## src/rtl/divisor_pkg.sv

```systemverilog
// Shared types and constants for the divisor arbiter slice: FSM states,
// bus width of the serial Divisor unit and the divide-by-zero quotient.
package divisor_pkg;

   localparam int DATA_W = 6;
   localparam logic [DATA_W-1:0] DZ_QUOT = 6'h3F;

   typedef enum logic [2:0] {
      IDLE,
      LD_DEND,
      LD_DSOR,
      WAIT,
      RD_Q,
      RD_R,
      DONE
   } state_t;

   // Round-robin successor of an index in a ring of n entries.
   function automatic int wrapInc(input int idx, input int n);
      return (idx + 1 >= n) ? 0 : idx + 1;
   endfunction

endpackage

```

## src/rtl/rr_arbiter.sv

```systemverilog
// Combinational round-robin picker: one-hot grant to the first request bit
// found at or after the pointer, wrapping past the top index.
module rr_arbiter #(
   parameter int NREQ  = 4,
   parameter int PTR_W = $clog2(NREQ)
) (
   input  logic [NREQ-1:0]  i_req,
   input  logic [PTR_W-1:0] i_ptr,
   output logic [NREQ-1:0]  o_gnt
);

   logic [PTR_W-1:0] w_idx;
   logic             w_found;

   always_comb begin
      o_gnt   = '0;
      w_found = 1'b0;
      w_idx   = '0;
      for (int i = 0; i < NREQ; i++) begin
         w_idx = PTR_W'((int'(i_ptr) + i) % NREQ);
         if (!w_found && i_req[w_idx]) begin
            o_gnt[w_idx] = 1'b1;
            w_found      = 1'b1;
         end
      end
   end

endmodule

```

## src/rtl/divisor_arbiter.sv

```systemverilog
// Shares one bus-serial Divisor among NREQ requesters with round-robin grant.
// Optional macro DIVZERO_CHK_EN short-circuits zero divisors and adds dz_err.
module divisor_arbiter
   import divisor_pkg::*;
#(
   parameter int NREQ        = 4,
   parameter int DIV_LATENCY = 7
) (
   input  logic                   clk,
   input  logic                   rst_n,
   input  logic [NREQ-1:0]        req,
   input  logic [NREQ*DATA_W-1:0] dividend,
   input  logic [NREQ*DATA_W-1:0] divisor,
   output logic [NREQ-1:0]        gnt,
   output logic                   done,
   output logic [DATA_W-1:0]      quotient,
   output logic [DATA_W-1:0]      remainder,
   output logic                   busy,
   output logic                   div_start,
   output logic [DATA_W-1:0]      div_in,
   input  logic [DATA_W-1:0]      div_out
`ifdef DIVZERO_CHK_EN
   ,
   output logic                   dz_err
`endif
);

   localparam int PTR_W = $clog2(NREQ);
   localparam int CNT_W = (DIV_LATENCY > 1) ? $clog2(DIV_LATENCY) : 1;

   state_t              r_state;
   state_t              w_nextState;
   logic [NREQ-1:0]     r_gnt;
   logic [PTR_W-1:0]    r_owner;
   logic [PTR_W-1:0]    r_rrPtr;
   logic [CNT_W-1:0]    r_cnt;
   logic [DATA_W-1:0]   r_quot;
   logic [DATA_W-1:0]   r_rem;
   logic [NREQ-1:0]     w_arbGnt;
   logic [PTR_W-1:0]    w_arbIdx;
   logic [DATA_W-1:0]   w_ownDend;
   logic [DATA_W-1:0]   w_ownDsor;
   logic                w_divZero;
`ifdef DIVZERO_CHK_EN
   logic                r_dzErr;
`endif

   rr_arbiter #(
      .NREQ  (NREQ),
      .PTR_W (PTR_W)
   ) u_rrArbiter (
      .i_req (req),
      .i_ptr (r_rrPtr),
      .o_gnt (w_arbGnt)
   );

   always_comb begin
      w_arbIdx  = '0;
      w_ownDend = '0;
      w_ownDsor = '0;
      for (int i = 0; i < NREQ; i++) begin
         if (w_arbGnt[i]) begin
            w_arbIdx = PTR_W'(i);
         end
         if (r_owner == PTR_W'(i)) begin
            w_ownDend = dividend[i*DATA_W +: DATA_W];
            w_ownDsor = divisor[i*DATA_W +: DATA_W];
         end
      end
   end

`ifdef DIVZERO_CHK_EN
   assign w_divZero = (w_ownDsor == '0);
`else
   assign w_divZero = 1'b0;
`endif

   always_ff @(posedge clk or negedge rst_n) begin
      if (!rst_n) begin
         r_state <= IDLE;
      end else begin
         r_state <= w_nextState;
      end
   end

   always_comb begin
      w_nextState = r_state;
      div_start   = 1'b0;
      div_in      = '0;
      done        = 1'b0;
      case (r_state)
         IDLE: begin
            if (|req) begin
               w_nextState = LD_DEND;
            end
         end
         LD_DEND: begin
            if (w_divZero) begin
               w_nextState = DONE;
            end else begin
               div_start   = 1'b1;
               div_in      = w_ownDend;
               w_nextState = LD_DSOR;
            end
         end
         LD_DSOR: begin
            div_in      = w_ownDsor;
            w_nextState = WAIT;
         end
         WAIT: begin
            if (r_cnt == '0) begin
               w_nextState = RD_Q;
            end
         end
         RD_Q:    w_nextState = RD_R;
         RD_R:    w_nextState = DONE;
         DONE: begin
            done        = 1'b1;
            w_nextState = IDLE;
         end
         default: w_nextState = IDLE;
      endcase
   end

   // Ownership, latency counter and result capture follow the FSM state.
   always_ff @(posedge clk or negedge rst_n) begin
      if (!rst_n) begin
         r_gnt   <= '0;
         r_owner <= '0;
         r_rrPtr <= '0;
         r_cnt   <= '0;
         r_quot  <= '0;
         r_rem   <= '0;
`ifdef DIVZERO_CHK_EN
         r_dzErr <= 1'b0;
`endif
      end else begin
         case (r_state)
            IDLE: begin
               if (|req) begin
                  r_gnt   <= w_arbGnt;
                  r_owner <= w_arbIdx;
`ifdef DIVZERO_CHK_EN
                  r_dzErr <= 1'b0;
`endif
               end
            end
            LD_DEND: begin
               if (w_divZero) begin
                  r_quot  <= DZ_QUOT;
                  r_rem   <= w_ownDend;
`ifdef DIVZERO_CHK_EN
                  r_dzErr <= 1'b1;
`endif
               end
            end
            LD_DSOR: r_cnt <= CNT_W'(DIV_LATENCY - 1);
            WAIT: begin
               if (r_cnt != '0) begin
                  r_cnt <= r_cnt - 1'b1;
               end
            end
            RD_Q:    r_quot <= div_out;
            RD_R:    r_rem  <= div_out;
            DONE: begin
               r_gnt   <= '0;
               r_rrPtr <= PTR_W'(wrapInc(int'(r_owner), NREQ));
            end
            default: ;
         endcase
      end
   end

   assign gnt       = r_gnt;
   assign busy      = (r_state != IDLE);
   assign quotient  = r_quot;
   assign remainder = r_rem;
`ifdef DIVZERO_CHK_EN
   assign dz_err    = done & r_dzErr;
`endif

endmodule
```

## config.mk

```make
export PLATFORM = asap7
export DESIGN_NAME = divisor_arbiter
export DESIGN_NICKNAME = d
export VERILOG_FILES = /design/src/rtl/divisor_pkg.sv /design/src/rtl/rr_arbiter.sv /design/src/rtl/divisor_arbiter.sv
export SDC_FILE = /design/constraint.sdc
export NUM_CORES = 1
export LEC_CHECK = 0
export BUFFER_PORTS_ARGS = -buffer_cell BUFx2_ASAP7_75t_R
export CAP_MARGIN = 20
export CORE_UTILIZATION = 40
export CORNER = TC
export DETAILED_ROUTE_END_ITERATION = 6
export HOLD_SLACK_MARGIN = 3.0
export PLACE_DENSITY = 0.78
export REMOVE_ABC_BUFFERS = 1
export SLEW_MARGIN = 5
export SYNTH_ARGS = -nofsm -noshare
export SYNTH_HDL_FRONTEND = slang
export SYNTH_SLANG_ARGS = --single-unit
```

## constraint.sdc

```tcl
# times in ps, capacitances in fF
create_clock -name clk -period 220 [get_ports clk]
set_clock_uncertainty 10 [all_clocks]
set_input_delay 22 -clock clk [delete_from_list [all_inputs] [get_ports clk]]
set_output_delay 22 -clock clk [all_outputs]
set_load 3 [all_outputs]
```

Word-level counts from Yosys, hierarchy flattened
Cells that the tools add are included.
- muxes and demuxes: 45
- divide/modulo/power cells: 0
- bitwise logic cells: 3
- order comparisons: 9
- reduce and logical (&&, ||, !) cells: 22
- shift operators: 0
- equality and inequality tests: 12
- add/sub/neg operators: 5
- multiply operators: 0
- operators with widths (operator ; count):
    two-way mux 6 bit ; 8
    two-way mux 4 bit ; 5
    one-hot mux 3 bit (6 select lines) ; 1
    two-way mux 1 bit ; 14
    less-than comparator 2 x 3 -> 1 bit, second input constant ; 4
    bitwise OR 4 bit ; 3
    one-hot mux 6 bit (2 select lines) ; 1
    equality test 3 bit, second input constant ; 3
    two-way mux 3 bit ; 3
    binary-select mux 1 bit (select 2 bit) ; 4
    demux 1 bit (select 2 bit) ; 4
    >= comparator 2 x 1 -> 1 bit, second input constant ; 4
    one-hot mux 4 bit (2 select lines) ; 1
    AND reduction 2 bit ; 4
    logical AND 1 bit ; 7
    equality test 3 x 2 -> 1 bit, second input constant ; 2
    logical NOT 3 bit ; 2
    two-way mux 2 bit ; 3
    != test 2 bit, second input constant ; 3
    one-hot mux 3 bit (2 select lines) ; 1
    nonzero test 3 bit ; 2
    adder 2 bit, second input constant ; 2
    equality test 2 bit, second input constant ; 2
    nonzero test 2 bit ; 2
    other kinds (9) ; 11
- input bits: 60
- output and inout port bits: 25
- bits in read-only memories: 0
- register bits after elaboration: 26
- memories kept: 0
- bits in latches: 0
- logic and storage cells: 103
- memory bits (writable): 0

Longest topological paths before layout
Gate-level depths: netlist of the first run.
- depth in word-level cells: 15
- gate-level depth with buffers: 6
- mapped depth without buffers: 5

Modules after synthesis
Synthesis of the first run repeated with hierarchy kept, for this count alone.
- cell total of the unflattened synthesis: 238
- area total of the unflattened synthesis: 28.096 µm²
- modules (own cells, without submodules) (module ; times used ; sequential area each (µm²) ; cells an instance ; area an instance (µm²)):
    divisor_arbiter ; 1 ; 9.856 ; 216 ; 25.865
    rr_arbiter ; 1 ; 0.000 ; 22 ; 2.231

Least setup slack after synthesis of the first run
OpenSTA, ideal clock, no wires.
- path type: reg2out
- start: register r_owner[0]
- end: output port div_in[1]
- stages on the path, launching flop included: 6
- required time: 188.0 ps
- setup slack: -21.3 ps
- arrival time: 209.3 ps
- path buffers: 1
- cells stage by stage: DFFASRHQNx1 INVx2 BUFx3 OA211x2 OR4x1 NAND2x1
- longest elaborated chain between the ends: 6
- elaborated cells on any way between the ends: 13
- those cells by class: eq/ne (3); mux (9); reduce/logical (1)
- ends and longest elaborated chain (item ; RTL line ; text):
    from (decl) ; divisor_arbiter.sv:34 ; logic [PTR_W-1:0] r_owner;
    from (signal assigned) ; divisor_arbiter.sv:142 ; r_owner <= w_arbIdx;
    logical NOT 2 bit ; divisor_arbiter.sv:65 ; if (r_owner == PTR_W'(i)) begin
    two-way mux 6 bit (4 in series) ; divisor_arbiter.sv:65 ;
    one-hot mux 6 bit (2 select lines) * ; divisor_arbiter.sv:91 ; case (r_state)
    to (decl) ; divisor_arbiter.sv:20 ; output logic [DATA_W-1:0] div_in,
Every way passes the cells marked *; elsewhere a longest branch is shown, timed or not.

Final worst setup path of the first run
- start: register r_owner[1]
- end: output port div_in[0]
The elaborated chain is that of the path after synthesis.

==> results of run 1 <==
layout make-up:
cell class | instances | area (sq um)
inverters | 53 | 2.52
flip-flops and latches | 26 | 9.86
tie cells | 26 | 1.14
multi-input cells | 149 | 16.0
well taps | 60 | 1.75
clock buffers | 4 | 0.394
fillers | 362 | 24.4
repair buffers | 136 | 11.7
cell families after synthesis:
logic type / count (synthesis)
AOI/OAI and AO/OA: 64
buffers and inverters: 66
other: 1
and+or+nand+nor: 84
DFF: 26
cell usage after synthesis, types with 2 or more instances:
library cell	number	share of area, %
AO21x1	16	4.9
AO32x1	2	0.82
OR3x1	6	1.8
NAND2x1	32	9.8
BUFx6f	3	1.5
OA21x2	13	4.7
AND2x2	4	1.2
INVx1	50	7.7
BUFx2	7	1.8
OR2x2	3	0.92
NOR2x1	11	3.4
OA211x2	21	8.6
OAI21x1	3	1.2
AND3x1	8	2.5
OR4x1	10	3.6
AND4x1	6	2.2
BUFx3	3	0.92
INVx2	2	0.41
DFFASRHQNx1	26	35
OAI22x1	3	1.5
flip-flops by register name, summed over array words and instances, names as in the netlist:
register and cells:
r_rrPtr 2, gnt 4, r_cnt 3, remainder 6, r_state 3, quotient 6
r_owner 2
repair_timing:
item | in CTS | in global routing
hold endpoints to repair | 39 | 0
pin swaps | 7 | 9
endpoints found under the setup margin | 30 | 34
resized for setup | 44 | 15
setup buffers | 10 | 7
gates cloned | 5 | 0
hold buffers | 16 | 0
power by group through the flow:
stage | Combinational [uW] | Sequential (uW) | Clock [uW]
floorplan | 459 | 316 | 0
global placement | 705 | 263 | 0
detailed placement | 714 | 264 | 0
CTS | 854 | 255 | 72.2
global route | 923 | 261 | 75.5
finish | 891 | 257 | 72.3
worst min-delay path: stages:
cell,delay (ps)
BUFx2,19
OA22x2,20
OAI22x1,7
AO32x1,19
per-stage QoR:
step | cells | area (sq um)
after floorplan | 253 | 28.3
after CTS | 449 | 42.3
after global routing | 454 | 43.4
after detailed placement | 414 | 38.0
after global placement | 414 | 38.0
final | 454 | 43.4
worst paths after layout:
path                          endpoint  slack (ps)       start  depth (start not counted)
min                             gnt[0]           4      req[1]                          4
max in group asynchronous       gnt[0]         154       rst_n                          4
min in group asynchronous  quotient[5]          16       rst_n                          4
min reg2reg                   r_cnt[2]          52    r_cnt[2]                          1
max reg2reg                   r_cnt[0]         -38  r_state[2]                          7
max                          div_in[0]        -102  r_owner[1]                          6
routing by layer:
layer	wire length, um	global-route usage (%)	vias to the layer above
M7	0	0	-
M1	-	-	1083
M4	90	4.25	26
M2	283	18.4	1423
M3	361	17.1	161
M6	0	0	0
M5	22	2.15	0
==> impl_metrics.tcl, run 1 <==
set metrics [dict create \
    status "complete, but fails checks" \
    violations "setup timing" \
    start_util_pct 42.0 \
    worst_slack_ps -102 \
    max_freq_mhz 3110 \
    antenna_left 0 \
    grt_overflow 0 \
    worstMarginPinSlew_ps 115 \
    path_delay_family "buffers and inverters" \
    route.detailed.drc 0 \
    p_total_uw 1220 \
    io_buffers 84 \
    seq_area_frac_synth_pct 34.6 \
    synthesis.instances 241 \
    synth_comb_area_leader "simple AND/OR/NAND/NOR gates" \
    routabilityCongestion 0.514 \
    grt_first_pass_wirelength_um 1230 \
    place_ws_ps -37.2 \
    ir_drop_uv 7060 \
    hp-class "input port to flip-flop" \
    pin_count 85 \
    synth-compound-area-share_pct 25.2 \
    root_buffer "BUFx2" \
    floorplan.rows 30 \
    synth_cell_types 32 \
    cts_buffers 3 \
    cap_violations 0 \
    worstPathCellList "BUFx6f > BUFx6f > OA211x2 > OR4x1 > NAND2x1 > BUFx3" \
    die_h_um 10.4 \
    p_leak_uw 0.0363 \
    intPower_uw 710 \
    grt_max_degree 27 \
    switchingPower_uw 511 \
    pwr-share-clk_pct 5.9 \
    worstPathArrival_ps 290 \
    post-route-period-util_pct 146 \
    hpwl_um 534 \
    clkTransAtPathRegs_ps 44 \
    grt.total_usage_pct 8.59 \
    die_x_um 10.4 \
    rsz0062_at_grt "yes" \
    fp.dieArea_sq_um 109 \
    crit_path_top_delay_cell "DFFASRHQNx1" \
    cp_max_fo 23 \
    drt-total-wl_um 757 \
    final_cell_mix "BUFx2 (94), INVx1 (48), NAND2x1 (31), BUFx3 (27)" \
    yosys.area_share.simple_pct 27.4 \
    grt_pass1_vias 2669 \
    wl_per_cell_um 1.67 \
    avgSynthCellArea_sq_um 0.118 \
    vias 2693 \
    p_comb_share_pct 73.0 \
    cts_tree "built" \
    cp_slowest_stage_delay_ps 69 \
    clock_latency_ps 51 \
    finalHoldViolations 0 \
    drive_above_1_share_pct 51.0 \
    crit_path_end_kind "primary output" \
    dr.first_iter.drc_count 65 \
    fin_crit_ps 322 \
    antennaDiodeCount 0 \
    core_sq_um 67.8 \
    finalSetupViolations 34 \
    ys.warnings.count 1 \
    clockBufferDepth 2 \
    async_flop_share_pct 100 \
    syn_area_sq_um 28.4 \
    synth-seq-cells 26 \
    fin_nets 455 \
    switching_share_pct 41.9 \
    timing.slew.headroom_pct 64.2 \
    path_class "flip-flop to primary output" \
    fin_setup_tns_ps -1271 \
    seqPwrFrac_pct 21.1 \
    cts.sinks 26 \
    area_growth_pct 52.6 \
    final_max_slew_viol_count 0 \
    crit_path_start_kind "flip-flop" \
    path_buf_inv 3 \
    crit_required_ps 188 \
    synth_ff_type "DFFASRHQNx1" \
    fin_util_pct 64.0 \
    layout_commonest_cell "BUFx2" \
    via_per_inst 5.93 \
    htree_levels 1 \
    synth_adder_area_share_pct 0 \
    crit_top_cell "BUFx6f" \
    synthXorXnorAreaFrac_pct 0 \
    holdWs_ps 4.31 \
    power_density_nw_per_um2 28100 \
    dr.pass1.iters 2 \
]
Power figures use the tool's default switching activity.
==> inputs of run 2 (changes only) <==
--- a/config.mk
+++ b/config.mk
@@ -7,10 +7,11 @@
 export LEC_CHECK = 0
 export BUFFER_PORTS_ARGS = -buffer_cell BUFx2_ASAP7_75t_R
 export CAP_MARGIN = 20
+export CORE_ASPECT_RATIO = 0.7
 export CORE_UTILIZATION = 40
 export CORNER = TC
 export DETAILED_ROUTE_END_ITERATION = 6
-export HOLD_SLACK_MARGIN = 3.0
+export HOLD_SLACK_MARGIN = 12.0
 export PLACE_DENSITY = 0.78
 export REMOVE_ABC_BUFFERS = 1
 export SLEW_MARGIN = 5
==> run 2 against run 1 <==
  * The flow still finishes with violations (setup timing)
  * First-iteration DRC count decreased by 43%
  * Register-to-register slack got worse by 4 ps
  * Count of clock-buffer cells in the layout decreased by 1
  * Critical endpoint is now div_in[2]
==> impl_metrics.tcl, run 2 (synthesis results as in run 1) <==
set metrics [dict create \
    crit_required_ps 188 \
    grt_overflow 0 \
    core_sq_um 67.8 \
    worstMarginPinSlew_ps 119 \
    area_growth_pct 53.5 \
    htree_levels 1 \
    start_util_pct 42.0 \
    place_ws_ps -34.7 \
    timing.reg2reg.setup_slack_ps -41 \
    route.detailed.drc 0 \
    clockBufferDepth 2 \
    cts_buffers 3 \
    ir_drop_uv 10300 \
    violations "setup timing" \
    drive_above_1_share_pct 51.5 \
    finalSetupViolations 27 \
    timing.slew.headroom_pct 62.7 \
    finalHoldViolations 0 \
    antennaDiodeCount 0 \
    fin_crit_ps 320 \
    max_freq_mhz 3120 \
    status "complete, but fails checks" \
    vias 2760 \
    floorplan.rows 25 \
    fin_nets 463 \
    cts_tree "built" \
    power_density_nw_per_um2 27700 \
    pin_count 85 \
    p_leak_uw 0.0366 \
    grt_pass1_vias 2653 \
    p_total_uw 1210 \
    clock_latency_ps 53 \
    fp.dieArea_sq_um 109 \
    cts.sinks 26 \
    wl_per_cell_um 1.69 \
    hp-class "input port to async pin" \
    io_buffers 84 \
    fin_util_pct 64.4 \
    hpwl_um 530 \
    rsz0062_at_grt "yes" \
    grt_first_pass_wirelength_um 1240 \
    root_buffer "BUFx2" \
    cp_max_fo 8 \
    crit_path_start_kind "flip-flop" \
    final_cell_mix "BUFx2 (103), INVx1 (47), NAND2x1 (30), DFFASRHQNx1 (26), TIEHIx1 (26)" \
    final_max_slew_viol_count 0 \
    die_h_um 9.06 \
    worstPathArrival_ps 288 \
    die_x_um 12.1 \
    via_per_inst 6.11 \
    grt.total_usage_pct 8.71 \
    dr.first_iter.drc_count 37 \
    crit_path_end_kind "primary output" \
    antenna_left 0 \
    layout_commonest_cell "BUFx2" \
    grt_max_degree 27 \
    dr.pass1.iters 3 \
    worst_slack_ps -100 \
    routabilityCongestion 0.525 \
    cap_violations 0 \
    path_class "flip-flop to primary output" \
    clkTransAtPathRegs_ps 48 \
    drt-total-wl_um 764 \
    post-route-period-util_pct 146 \
]
-- run 2: cell count changes in the layout (fill, tap and decap cells not counted), sizes merged --
cell	previous run	this run
BUF	140	147
INV	53	54
-- run 2: layer usage --
layer	track usage [%]	routed length, um	part of all wire (%)
M2	18.7	282	37
M3	17.0	351	46
M4	4.86	104	14
M5	1.84	26	3.4
M6	0	0	0
M7	0	0	0
-- run 2: layout make-up --
class / instances / area (sq um)
multi-input cells: 149 / 15.8
inverters: 53 / 2.45
fillers: 385 / 24.1
clock inverters: 1 / 0.0729
flip-flops and latches: 26 / 9.86
clock buffers: 3 / 0.219
repair buffers: 144 / 12.7
tie cells: 26 / 1.14
well taps: 50 / 1.46
-- run 2: final timing paths --
kind,start,end,cells after the start
max,r_owner[1],div_in[2],7
min in group clk,req[2],gnt[3],5
max reg2reg,r_state[1],r_owner[1],7
min,rst_n,quotient[4],4
max in group asynchronous,rst_n,gnt[1],4
min reg2reg,r_cnt[2],r_cnt[2],1
-- run 2: critical path, stage by stage, from the launching register on --
cell	delay, ps
DFFASRHQNx1	67
BUFx6f	26
BUFx12f	21
NAND2x1	9
OA211x2	34
OR4x1	39
NAND2x1	13
BUFx3	22
-- run 2: report_power, final --
part	total [uW]	switching, uW	internal (uW)
clock network	62.1	45.8	16.2
logic	889	420	468
registers	258	42.7	216
total	1210	509	700
-- run 2: timing repair --
| item | in CTS | in global routing |
|---|---|---|
| setup endpoints to repair | 31 | 32 |
| setup buffers | 12 | 3 |
| gates resized for setup | 48 | 15 |
| hold endpoints to repair | 39 | 2 |
| hold buffers | 22 | 2 |
| cloned | 5 | 0 |
| pin swaps | 17 | 7 |
-- run 2: through the flow --
| stage | hold slack [ps] | setup TNS, ps | area, sq um | std cells |
|---|---|---|---|---|
| global route | 12.7 | -1289 | 43.7 | 452 |
| global placement | 34.2 | -309 | 38.3 | 410 |
| detailed placement | 35.1 | -344 | 38.3 | 410 |
| finish | 13.5 | -1143 | 43.7 | 452 |
| CTS | 12.5 | -1470 | 43.6 | 453 |
| floorplan | -9.16 | -1167 | 28.3 | 253 |
==> inputs of run 3 (changes only) <==
--- a/config.mk
+++ b/config.mk
@@ -10,6 +10,7 @@
 export CORE_ASPECT_RATIO = 0.7
 export CORE_UTILIZATION = 40
 export CORNER = TC
+export CTS_BUF_LIST = BUFx8_ASAP7_75t_R
 export DETAILED_ROUTE_END_ITERATION = 6
 export HOLD_SLACK_MARGIN = 12.0
 export PLACE_DENSITY = 0.78
==> constraint.sdc (replaced) <==
# times in ps, capacitances in fF
create_clock -name clk -period 220 [get_ports clk]
set_clock_uncertainty 10 [all_clocks]
set_input_delay 11 -clock clk [delete_from_list [all_inputs] [get_ports clk]]
set_output_delay 11 -clock clk [all_outputs]
set_load 3 [all_outputs]
==> run 3 against run 2 <==
  * The flow still finishes with violations (setup timing)
  * Design area decreased by 0.17%
  * Core utilization decreased by 0.11 points
  * Sequential share of layout area about the same
  * Routed wire length increased by 0.39%
  * Global-route usage about the same
  * Hold slack got worse by 0.30 ps
  * Register-to-register slack improved by 16 ps
==> impl_metrics.tcl, run 3 (synthesis results as in run 1) <==
set metrics [dict create \
    status "complete, but fails checks" \
    violations "setup timing" \
    final_max_slew_viol_count 0 \
    holdCritStartpoint "req[1]" \
    cts_tree "built" \
    critPathLaunch "r_owner[1]" \
    fin_setup_tns_ps -757 \
    route.detailed.drc 0 \
    drt-total-wl_um 767 \
    start_util_pct 42.0 \
    grt_pass1_vias 2643 \
    crit_path_end_kind "primary output" \
    r2r_start "r_state[1]" \
    routabilityCongestion 0.529 \
    p_total_uw 1240 \
    fp.dieArea_sq_um 109 \
    grt_overflow 0 \
    cts_buffers 3 \
    antenna_left 0 \
    cap_violations 0 \
    root_buffer "BUFx8" \
    area_growth_pct 53.2 \
    die_h_um 9.06 \
    crit_top_cell "NAND2x1" \
    drive_above_1_share_pct 51.4 \
    ir_drop_uv 12000 \
    power_density_nw_per_um2 28500 \
    htree_levels 1 \
    grt_max_degree 27 \
    dr.first_iter.drc_count 62 \
    fin_nets 462 \
    antennaDiodeCount 0 \
    dr.pass1.iters 2 \
    max_freq_mhz 3380 \
    path_buf_inv 3 \
    wl_per_cell_um 1.70 \
    timing.slew.headroom_pct 64.2 \
    cts.sinks 26 \
    hp-class "input port to flip-flop" \
    fin_crit_ps 296 \
    crit_required_ps 199 \
    holdWs_ps 13.2 \
    finalHoldViolations 0 \
    core_sq_um 67.8 \
    crit_path_start_kind "flip-flop" \
    worstPathArrival_ps 275 \
    post-route-period-util_pct 135 \
    rsz0062_at_grt "yes" \
    path_delay_family "buffers and inverters" \
    grt.total_usage_pct 8.73 \
    floorplan.rows 25 \
    die_x_um 12.1 \
    crit_path_top_delay_cell "DFFASRHQNx1" \
    worstPathCellList "BUFx6f > BUFx12f > NAND2x1 > OA211x2 > OR4x1 > NAND2x1 > BUFx3" \
    grt_first_pass_wirelength_um 1230 \
    cp_max_fo 8 \
    fin_util_pct 64.3 \
    vias 2727 \
    path_class "flip-flop to primary output" \
    layout_commonest_cell "BUFx2" \
    pin_count 85 \
    io_buffers 84 \
    clkTransAtPathRegs_ps 18 \
    p_leak_uw 0.0363 \
    worstMarginPinSlew_ps 115 \
    worst_slack_ps -76.0 \
    cp_slowest_stage_delay_ps 60 \
    clock_latency_ps 46 \
    via_per_inst 6.05 \
    final_cell_mix "BUFx2 (101), INVx1 (47), NAND2x1 (28), DFFASRHQNx1 (26), TIEHIx1 (26)" \
    clockBufferDepth 2 \
    finalSetupViolations 24 \
    hpwl_um 545 \
]
==> run 3: tightest hold or removal path, cell delays in order <==
cell and delay (ps):
BUFx2 21, INVx1 13, AOI221x1 15, OA31x2 25
==> run 3: per-stage QoR <==
stage               area [sq um]  instances  worst slack, ps
floorplan                   28.3        253             -135
global placement            38.0        408            -22.4
detailed placement          38.0        408            -23.7
CTS                         43.0        446            -73.6
global route                43.6        451            -83.4
finish                      43.6        451            -76.0
==> run 3: timing repair <==
item	4_1_cts	5_1_grt
hold buffers	24	0
setup buffers	6	7
setup endpoints to repair	16	33
pin swaps	10	9
resized for setup	39	10
endpoints found under the hold margin	39	0
gates cloned	4	1
==> run 3: layout make-up <==
cell class	instances	area (sq um)
sequential	26	9.86
fill	370	24.2
tie	26	1.14
tap	50	1.46
multi-input combinational	149	15.7
clock buffer	3	0.525
inverter	53	2.45
clock inverter	1	0.0729
timing repair buffer	143	12.4
==> run 3: metal layers <==
metal / track usage (%) / vias to the layer above / wire, um / share of wire [%]
M1: - / 1097 / - / -
M2: 18.8 / 1395 / 274 / 36
M3: 16.5 / 201 / 352 / 46
M4: 4.86 / 34 / 109 / 14
M5: 2.43 / 0 / 31 / 4.0
M6: 0 / 0 / 0 / 0
M7: 0 / - / 0 / 0
==> run 3: worst paths after layout <==
path / endpoint / slack [ps] / cells after the start
max in group asynchronous: r_state[2] / 156 / 4
worst max-delay path: div_in[2] / -76 / 7
worst min register to register: r_cnt[2] / 51 / 1
worst max register to register: r_owner[0] / -25 / 6
min in group asynchronous: quotient[4] / 16 / 4
worst min-delay path: r_owner[0] / 13 / 4
==> run 3: where the power goes <==
part | switching (uW) | internal, uW | total (uW)
clock | 45.6 | 48.6 | 94.1
combinational | 425 | 467 | 892
sequential | 39.8 | 217 | 257
total | 510 | 733 | 1240
